**src/rtl/gpu_ctrl_pkg.sv**
```systemverilog
// Shared opcodes, selector encodings and FSM state type for the GPU instruction control unit.
package gpu_ctrl_pkg;

  localparam logic [3:0] WBR = 4'b0000;
  localparam logic [3:0] WSM = 4'b0001;
  localparam logic [3:0] WBM = 4'b0010;
  localparam logic [3:0] DP  = 4'b0011;

  localparam logic SEL_SPRITE     = 1'b0;
  localparam logic SEL_BACKGROUND = 1'b1;

  typedef enum logic [2:0] {
    IDLE,
    DECODE,
    WRITE_REG,
    WAIT_SCREEN,
    WRITE_FIELDS,
    WRITE_MEM,
    WAIT_DONE,
    ERR
  } state_t;

  function automatic int max3(input int a, input int b, input int c);
    int m;
    m = (a > b) ? a : b;
    return (m > c) ? m : c;
  endfunction

endpackage

```
**src/rtl/ctrl_cycle_counter.sv**
```systemverilog
// Cycle counter shared by the timed FSM states: synchronous clear, increment and terminal compare.
module ctrl_cycle_counter #(
  parameter int W = 5
) (
  input  logic         clk,
  input  logic         rst_n,
  input  logic         clear,
  input  logic         inc,
  input  logic [W-1:0] last,
  output logic [W-1:0] count,
  output logic         at_last
);

  always_ff @(posedge clk or negedge rst_n) begin
    if (!rst_n) begin
      count <= '0;
    end else if (clear) begin
      count <= '0;
    end else if (inc) begin
      count <= count + W'(1);
    end
  end

  assign at_last = (count == last);

endmodule

```
**src/rtl/gpu_control_unit.sv**
```systemverilog
// Instruction control unit: accepts one opcode per handshake and sequences register/memory strobes.
// Handshake: an opcode transfers on a rising edge where instr_valid=1 and new_instruction=1.
module gpu_control_unit
  import gpu_ctrl_pkg::*;
#(
  parameter int OPCODE_W      = 4,
  parameter int FIELD_W       = 4,
  parameter int MEM_WR_CYCLES = 1,
  parameter int TIMEOUT       = 16
) (
  input  logic                clk,
  input  logic                reset,
  input  logic                instr_valid,
  input  logic [OPCODE_W-1:0] opCode,
  input  logic                printtingScreen,
  input  logic                done,
  output logic                new_instruction,
  output logic                memory_wr,
  output logic [FIELD_W-1:0]  selectField,
  output logic                register_wr,
  output logic                selectorDemuxRegister,
  output logic                selectorDemuxData,
  output logic                selectorAddress,
  output logic                busy,
  output logic                error,
  output state_t              dbg_state
);

  localparam int CNT_MAX = max3(FIELD_W, MEM_WR_CYCLES, TIMEOUT);
  localparam int CNT_W   = $clog2(CNT_MAX + 1);

  state_t              state;
  state_t              state_next;
  logic [OPCODE_W-1:0] op_q;
  logic [CNT_W-1:0]    cnt;
  logic [CNT_W-1:0]    cnt_last;
  logic                cnt_at_last;
  logic                cnt_clear;
  logic                cnt_inc;
  logic                sel_bg;

  always_ff @(posedge clk or negedge reset) begin
    if (!reset) begin
      state <= IDLE;
      op_q  <= OPCODE_W'(WBR);
    end else begin
      state <= state_next;
      if (state == IDLE && instr_valid) begin
        op_q <= opCode;
      end
    end
  end

  // Every state change restarts the count, so each timed state starts from zero.
  assign cnt_clear = (state_next != state);
  assign cnt_inc   = (state == WRITE_FIELDS) || (state == WRITE_MEM) || (state == WAIT_DONE);
  assign sel_bg    = (op_q == OPCODE_W'(WBM)) ? SEL_BACKGROUND : SEL_SPRITE;
  assign dbg_state = state;

  ctrl_cycle_counter #(
    .W(CNT_W)
  ) u_counter (
    .clk    (clk),
    .rst_n  (reset),
    .clear  (cnt_clear),
    .inc    (cnt_inc),
    .last   (cnt_last),
    .count  (cnt),
    .at_last(cnt_at_last)
  );

  always_comb begin
    state_next            = state;
    cnt_last              = '0;
    new_instruction       = 1'b0;
    busy                  = 1'b1;
    error                 = 1'b0;
    memory_wr             = 1'b0;
    register_wr           = 1'b0;
    selectField           = '0;
    selectorDemuxRegister = 1'b0;
    selectorDemuxData     = SEL_SPRITE;
    selectorAddress       = SEL_SPRITE;

    case (state)
      IDLE: begin
        new_instruction = 1'b1;
        busy            = 1'b0;
        if (instr_valid) begin
          state_next = DECODE;
        end
      end
      DECODE: begin
        if (op_q == OPCODE_W'(WBR)) begin
          state_next = WRITE_REG;
        end else if (op_q == OPCODE_W'(WSM) || op_q == OPCODE_W'(WBM)) begin
          state_next = WRITE_MEM;
        end else if (op_q == OPCODE_W'(DP)) begin
          state_next = WAIT_SCREEN;
        end else begin
          state_next = ERR;
        end
      end
      WRITE_REG: begin
        register_wr = 1'b1;
        state_next  = IDLE;
      end
      WAIT_SCREEN: begin
        if (!printtingScreen) begin
          state_next = WRITE_FIELDS;
        end
      end
      WRITE_FIELDS: begin
        register_wr           = 1'b1;
        selectorDemuxRegister = 1'b1;
        cnt_last              = CNT_W'(FIELD_W - 1);
        for (int k = 0; k < FIELD_W; k++) begin
          selectField[k] = (cnt == CNT_W'(k));
        end
        if (cnt_at_last) begin
          state_next = IDLE;
        end
      end
      WRITE_MEM: begin
        memory_wr         = 1'b1;
        selectorAddress   = sel_bg;
        selectorDemuxData = sel_bg;
        cnt_last          = CNT_W'(MEM_WR_CYCLES - 1);
        if (cnt_at_last) begin
          state_next = WAIT_DONE;
        end
      end
      WAIT_DONE: begin
        selectorAddress   = sel_bg;
        selectorDemuxData = sel_bg;
        cnt_last          = CNT_W'(TIMEOUT - 1);
        // An acknowledge on the timeout edge takes priority over the error.
        if (done) begin
          state_next = IDLE;
        end else if (cnt_at_last) begin
          state_next = ERR;
        end
      end
      ERR: begin
        error      = 1'b1;
        state_next = IDLE;
      end
      default: begin
        state_next = IDLE;
      end
    endcase
  end

endmodule

```
**config.mk**
```make
export PLATFORM = asap7
export DESIGN_NAME = gpu_control_unit
export DESIGN_NICKNAME = d
export VERILOG_FILES = /design/src/rtl/gpu_ctrl_pkg.sv /design/src/rtl/ctrl_cycle_counter.sv /design/src/rtl/gpu_control_unit.sv
export SDC_FILE = /design/constraint.sdc
export NUM_CORES = 1
export LEC_CHECK = 0
export ABC_CLOCK_PERIOD_IN_PS = 870
export BUFFER_PORTS_ARGS = -buffer_cell BUFx2_ASAP7_75t_R
export CAP_MARGIN = 20
export CORE_MARGIN = 1
export CORE_UTILIZATION = 50
export CORNER = TC
export DETAILED_ROUTE_END_ITERATION = 8
export GPL_ROUTABILITY_DRIVEN = 0
export PLACE_DENSITY_LB_ADDON = 0.08
export SLEW_MARGIN = 15
export SYNTH_ARGS = -nofsm -noshare
export SYNTH_HDL_FRONTEND = slang
export SYNTH_HIERARCHICAL = 1
export SYNTH_MINIMUM_KEEP_SIZE = 0
export SYNTH_SLANG_ARGS = --single-unit
```
**constraint.sdc**
```tcl
# times in ps, capacitances in fF
create_clock -name clk -period 870 [get_ports clk]
set_input_delay 43.5 -clock clk [delete_from_list [all_inputs] [get_ports clk]]
set_output_delay 43.5 -clock clk [all_outputs]
set_load 1 [all_outputs]
```
==> flow_summary.ini, run 1 <==
[setup_path]
critPathRequiredTime_ps = 894
crit_arrival_ps = 487
r2r_slack_ps = 407
rr_startpoint = dbg_state[1]
r2r-end = u_counter/count[0]
crit_cells = 11
crit_start = dbg_state[1]
critical_path.max_fanout = 15
cpPeakStageDelay_ps = 111
crit_path_end = u_counter/count[0]
setup.worst_path.start_class = register
rr_worst_depth = 11
cp_slowest_cell = DFFASRHQNx1
critPathBufInv = 2
crit_type = register to register
crit_family = simple AND/OR/NAND/NOR gates
path_cells = INVx1 -> AND3x1 -> XOR2x2 -> AND5x1 -> NAND2x1 -> OR3x1 -> AOI21x1 -> NOR3x1 -> OR4x1 -> INVx1 -> AND3x1
crit_path_end_kind = register

[cts]
root_buffer = BUFx2
clock_sinks = 12
clock_latency_ps = 41
clock_path_buffers = 2
cts_inserted_buffers = 3
clk_pin_slew_ps = 23
cts_tree = built
h-tree-depth = 1

[timing]
slew_violations = 0
clock.fmax_mhz = 2160
slew_headroom = 0.618
rsz0062_at_grt = false
fin_ws_ps = 407
hold_violations = 0
layout_min_cycle_time_ps = 463
fin_crit_sh = 0.532
fin_setup_tns_ps = 0
tightest_slew_ps = 122
setup_viol = 0
finClkSkew_ps = 2.79

[route]
vias = 1057
drtIter0Drc = 24
firstDrtPassIters = 2
routedWlPerCell_um = 1.34
routed_via_density = 5.68
wl_um = 249
drc = 0
ant_nets = 0

[final_layout]
fin_area_um2 = 17.7
nNetsFinal = 158
drive_gt1_frac = 0.378
fin_util = 0.646
antenna_cells = 0
mostFrequentLayoutCell = BUFx2
final_cell_mix = BUFx2 (27), INVx1 (14), AND3x1 (13), DFFASRHQNx1 (12), TIEHIx1 (12)
area_delta_synth_final_pct = 21.8

[yosys]
ys_async_sr_fraction = 1.00
synthDistinctLibCells = 36
avgSynthCellArea_um2 = 0.127
ys_ff_latch = 12
synth-seq-area-share = 0.313
netlist_instances = 115
synth_ff_type = DFFASRHQNx1
syn_area_um2 = 14.6
synth_warnings = 33

[global_route]
grt-ovfl-total = 0
grt_pass1_wl_um = 410
grt_max_degree = 16
grt_use_total = 0.0606
grt_pass1_vias = 983

[floorplanning]
die_h_um = 7.39
die_width_um = 7.39
fp-row-count = 19
coreArea_um2 = 27.4
num_io_pins = 24
fp.dieArea_um2 = 54.7
initial_core_util = 0.531

[pwr]
clkPwrFrac = 0.108
pwr-share-seq = 0.277
power.switching_mw = 0.0512
combPwrFrac = 0.615
p_per_area_nw_per_um2 = 6680
peakVddDrop_mv = 3.22
p_int_mw = 0.0672
total_power_mw = 0.118
leakage_nw = 13.2
p_sw_frac = 0.432

[job]
cap_violations = 0

[outcome]
outcome = finished clean

[placed_design]
hpwl_um = 199
io_buffers = 23
pre_cts_slack_ps = 412
place_area_um2 = 17.3

[worst_hold_path]
hp-class = primary input to asynchronous set/reset pin
stage by stage:
| stage | hold WS, ps | cells |
|---|---|---|
| after floorplan | 22.3 | 125 |
| after global placement | 49.2 | 181 |
| after detailed placement | 49.6 | 181 |
| after CTS | 0.376 | 185 |
| after global routing | 15.0 | 186 |
| final | 15.4 | 186 |
cells in the mapped netlist (2+ instances only):
| cell | n | area share |
|---|---|---|
| XNOR2x2 | 2 | 0.022 |
| AO32x1 | 2 | 0.016 |
| TIEHIx1 | 2 | 0.0060 |
| XNOR2x1 | 2 | 0.024 |
| BUFx6f | 2 | 0.020 |
| INVx3 | 2 | 0.010 |
| NOR2x1 | 9 | 0.054 |
| AO21x1 | 7 | 0.042 |
| DFFASRHQNx1 | 12 | 0.31 |
| XOR2x2 | 8 | 0.088 |
| AND3x1 | 13 | 0.078 |
| INVx1 | 14 | 0.042 |
| BUFx2 | 3 | 0.015 |
| OR3x1 | 6 | 0.036 |
| AND2x2 | 6 | 0.036 |
| AOI21x1 | 2 | 0.016 |
| NAND2x1 | 4 | 0.024 |
area by class of cell:
| cell class | instances | area (µm²) |
|---|---|---|
| fillers | 169 | 9.70 |
| multi-input cells | 76 | 8.35 |
| flip-flops and latches | 12 | 4.55 |
| repair buffers | 24 | 1.75 |
| well taps | 38 | 1.11 |
| inverters | 19 | 1.01 |
| tie cells | 13 | 0.569 |
| clock buffers | 4 | 0.394 |
sequential cells by signal (all words and copies together), names as in the netlist:
name             cells
dbg_state            3
op_q                 4
u_counter/count      5
power groups by stage:
stage	clock network [mW]	registers (mW)	logic, mW
detailed placement	0	0.0332	0.0727
finish	0.0128	0.0328	0.0728
global route	0.0135	0.0335	0.0762
CTS	0.0129	0.0328	0.0730
global placement	0	0.0331	0.0721
floorplan	0	0.0273	0.0692
metal layers:
metal / vias up / global-route usage / routed length [µm]
M1: 421 / - / -
M2: 569 / 0.132 / 93
M3: 54 / 0.114 / 117
M4: 13 / 0.0255 / 25
M5: 0 / 0.0285 / 12
M6: 0 / 0 / 0
M7: - / 0 / 0
how the worst min path moves through the flow:
| stage | start | endpoint | depth (start not counted) |
|---|---|---|---|
| global placement | reset | u_counter/count[3] | 1 |
| floorplan | reset | dbg_state[0] | 0 |
| global route | reset | op_q[1] | 2 |
| finish | reset | u_counter/count[3] | 2 |
| detailed placement | reset | u_counter/count[3] | 1 |
| CTS | reset | u_counter/count[3] | 1 |
worst register-to-register path, stage by stage, from the launching register on:
cell	delay, ps
DFFASRHQNx1	111
INVx1	36
AND3x1	38
XOR2x2	26
AND5x1	50
NAND2x1	14
OR3x1	34
AOI21x1	21
NOR3x1	21
OR4x1	43
INVx1	23
AND3x1	29
cells by family after synthesis:
group | after synthesis | synth area share
compound gates | 16 | 0.115
simple gates | 48 | 0.325
buf+inv | 24 | 0.104
xor+xnor | 12 | 0.134
flops | 12 | 0.313
other cells | 3 | 0.00902
repair_timing:
| action | in CTS | in global routing |
|---|---|---|
| hold buffers | 0 | 1 |
| setup buffers | 0 | 0 |
| gates resized for setup | 0 | 0 |
| endpoints found under the hold margin | 0 | 9 |
(Power assumes the default switching activity.)
==> inputs of run 2 (changes only) <==
- ABC_CLOCK_PERIOD_IN_PS: 870 -> 435
- clock period: 870 -> 435 ps (I/O delays scaled with it)
==> flow_summary.ini, run 2 (synthesis results as in run 1) <==
[floorplanning]
die_width_um = 7.39
num_io_pins = 24
fp.dieArea_um2 = 54.7
fp-row-count = 19
coreArea_um2 = 27.4
initial_core_util = 0.531
die_h_um = 7.39

[setup_path]
crit_start = dbg_state[2]
crit_arrival_ps = 424
critical_path.max_fanout = 10
critPathRequiredTime_ps = 459
rr_startpoint = dbg_state[2]
crit_type = register to register
setup.worst_path.start_class = register
crit_path_end_kind = register

[final_layout]
antenna_cells = 0
area_delta_synth_final_pct = 26.2
mostFrequentLayoutCell = BUFx2
drive_gt1_frac = 0.410
fin_util = 0.669
final_cells = 194
nNetsFinal = 166
ff_latch_area_um2 = 4.55
regMostFlops = u_counter/count
final_cell_mix = BUFx2 (32), INVx1 (14), AND3x1 (13), DFFASRHQNx1 (12), TIEHIx1 (12)
multi_input_area_um2 = 8.35
n_fill_cell = 169
fin_area_um2 = 18.4
largest_reg_flops = 5

[cts]
cts_tree = built
h-tree-depth = 1
clk_pin_slew_ps = 23
clock_sinks = 12
clock_latency_ps = 41
cts_setup_buffers = 0
cts_resized = 0
ctsHoldBuffers = 6
clock_path_buffers = 2
root_buffer = BUFx2
cts_inserted_buffers = 3

[route]
m4WireLength_um = 26
firstDrtPassIters = 3
vias = 1047
drt-m2-wl_um = 93
routed_via_density = 5.40
drc = 0
wl_m3_um = 129
routedWlPerCell_um = 1.35
wl_um = 261
ant_nets = 0
drtIter0Drc = 21

[global_route]
grt_pass1_wl_um = 428
grt_use_total = 0.0634
grt_pass1_vias = 984
grt_max_degree = 15
grt-ovfl-total = 0

[timing]
rsz0062_at_grt = false
slew_violations = 0
setup_viol = 0
fin_crit_sh = 0.919
slew_headroom = 0.806
holdWs_ps = 9.75
layout_min_cycle_time_ps = 400
fin_ws_ps = 35.3
clock.fmax_mhz = 2500
tightest_slew_ps = 62.2
fin_setup_tns_ps = 0
hold_violations = 0
finClkSkew_ps = 2.58

[placed_design]
dp.cells = 184
pre_cts_slack_ps = 40.5
io_buffers = 23
hpwl_um = 207
place_area_um2 = 17.5

[pwr]
p_per_area_nw_per_um2 = 13200
peakVddDrop_mv = 7.52
leakage_nw = 13.9
total_power_mw = 0.242

[outcome]
outcome = finished clean

[job]
cap_violations = 0

[worst_hold_path]
hp-class = primary input to asynchronous set/reset pin
run 2: routing by layer:
metal  part of all wire  up-vias  GRT usage
M7                    0        -          0
M3                 0.49       46      0.125
M4                 0.10       13     0.0247
M6                    0        0          0
M1                    -      437          -
M2                 0.36      551      0.138
M5                0.042        0     0.0245
run 2: power by group:
group          internal (mW)  switching [mW]
combinational         0.0831          0.0804
clock                 0.0147          0.0111
sequential            0.0412          0.0117
run 2: critical path, stage by stage (launching register included):
cell and delay, ps:
DFFASRHQNx1 67, INVx2 27, AND3x1 37, XOR2x2 25
AND5x1 50, NAND2x1 14, OR3x1 32, AOI21x1 20
NOR3x1 18, OR4x1 39, INVx1 22, AND3x1 29
run 2: cell type report:
type	count	area share
Sequential cell	12	0.248
Clock buffer	4	0.0214
Tap cell	38	0.0604
Multi-Input combinational cell	76	0.455
Tie cell	13	0.0310
Timing Repair Buffer	32	0.129
Inverter	19	0.0548
run 2: worst paths after layout:
check / end / slack (ps) / depth (start not counted)
worst min-delay path: op_q[2] / 10 / 3
worst min register to register: u_counter/count[4] / 82 / 2
worst max register to register: u_counter/count[0] / 35 / 11
worst max-delay path: u_counter/count[0] / 35 / 11
max in group asynchronous: u_counter/count[4] / 407 / 3
min in group clk: op_q[3] / 15 / 3
==> inputs of run 3 (changes only) <==
- CTS_BUF_LIST: unset -> BUFx4_ASAP7_75t_R BUFx8_ASAP7_75t_R BUFx16f_ASAP7_75t_R
- REMOVE_ABC_BUFFERS: unset -> 1
==> flow_summary.ini, run 3 (synthesis results as in run 1) <==
[outcome]
outcome = finished clean

[setup_path]
rr_worst_depth = 11
crit_arrival_ps = 431
critPathRequiredTime_ps = 466
crit_path_end_kind = register
critical_path.max_fanout = 10
setup.worst_path.start_class = register
crit_type = register to register

[global_route]
busiest_layer = M2
grt_pass1_vias = 984
grt_pass1_wl_um = 420
grtUsagem4 = 0.0263
grt_use_m2 = 0.146
grt_max_degree = 15
grt-ovfl-total = 0
grt_use_total = 0.0611
m3_usage = 0.115

[floorplanning]
coreArea_um2 = 27.4
die_h_um = 7.39
fp.dieArea_um2 = 54.7
initial_core_util = 0.531
die_width_um = 7.39
fp-row-count = 19
num_io_pins = 24

[timing]
slew_violations = 0
setup_viol = 0
hold_violations = 0
rsz0062_at_grt = false
tightest_slew_ps = 61.0
clock.fmax_mhz = 2500
slew_headroom = 0.809
finClkSkew_ps = 1.86
fin_crit_sh = 0.920
layout_min_cycle_time_ps = 400
holdWs_ps = 4.49

[final_layout]
largest_reg_flops = 5
final_cells = 194
final_cell_mix = BUFx2 (29), INVx1 (14), AND3x1 (13), DFFASRHQNx1 (12), TIEHIx1 (12)
drive_gt1_frac = 0.410
regMostFlops = u_counter/count
mostFrequentLayoutCell = BUFx2
nNetsFinal = 166
area_delta_synth_final_pct = 26.8
antenna_cells = 0

[cts]
root_buffer = BUFx4
cts_setup_buffers = 0
cts_tree = built
clock_path_buffers = 2
cts_inserted_buffers = 3
clk_pin_slew_ps = 17
ctsHoldBuffers = 6
h-tree-depth = 1
clock_sinks = 12
cts_resized = 0
clock_latency_ps = 48

[pwr]
total_power_mw = 0.249
leakage_nw = 14.0
peakVddDrop_mv = 7.18
p_per_area_nw_per_um2 = 13500

[route]
firstDrtPassIters = 2
routed_via_density = 5.53
ant_nets = 0
routedWlPerCell_um = 1.33
wl_um = 258
drc = 0
drtIter0Drc = 9
vias = 1073

[placed_design]
hpwl_um = 204
dp.cells = 184
io_buffers = 23

[job]
cap_violations = 0

[worst_hold_path]
hp-class = primary input to asynchronous set/reset pin
==> run 3: cell count changes in the layout (fill, tap and decap cells not counted) <==
| cell | change |
|---|---|
| BUFx2 | -3 |
| BUFx4 | +3 |
==> run 3: power breakdown <==
| group | switching, mW | internal (mW) |
|---|---|---|
| clock | 0.0111 | 0.0200 |
| combinational | 0.0819 | 0.0831 |
| sequential | 0.0113 | 0.0413 |
| total | 0.104 | 0.144 |
==> run 3: per-layer routing <==
layer / share of wire / vias up / wire, µm
M4: 0.10 / 10 / 27
M1: - / 439 / -
M3: 0.46 / 50 / 119
M5: 0.035 / 0 / 9
M6: 0 / 0 / 0
M2: 0.40 / 574 / 102
M7: 0 / - / 0
==> run 3: cell type report <==
class / instances / area (µm²)
clock buffers: 4 / 0.481
fillers: 152 / 8.98
inverters: 19 / 1.01
multi-input cells: 76 / 8.35
flip-flops and latches: 12 / 4.55
well taps: 38 / 1.11
tie cells: 13 / 0.569
repair buffers: 32 / 2.38
==> run 3: final timing paths <==
kind                                         start            endpoint  slack, ps
worst min-delay path                         reset        dbg_state[2]          4
max in group asynchronous                    reset        dbg_state[1]        413
min in group clk                         opCode[1]             op_q[1]         10
worst max-delay path                  dbg_state[2]  u_counter/count[0]         35
worst min register to register  u_counter/count[4]  u_counter/count[4]         82
worst max register to register        dbg_state[2]  u_counter/count[0]         35
==> run 3: through the flow <==
stage                     area (µm²)  setup WS [ps]  setup TNS (ps)   util
after floorplan                 14.5          -4.37           -4.37      -
after detailed placement        17.5           38.7               0  0.639
final                           18.4           34.9               0  0.673
after global routing            18.4           24.0               0  0.673
after CTS                       18.4           35.4               0  0.673
after global placement          17.5           46.0               0  0.639
==> run 3: critical path: stages, from the launching register on <==
cell         delay [ps]
DFFASRHQNx1          66
INVx2                28
AND3x1               36
XOR2x2               25
AND5x1               50
NAND2x1              15
OR3x1                32
AOI21x1              20
NOR3x1               18
OR4x1                40
INVx1                22
AND3x1               28
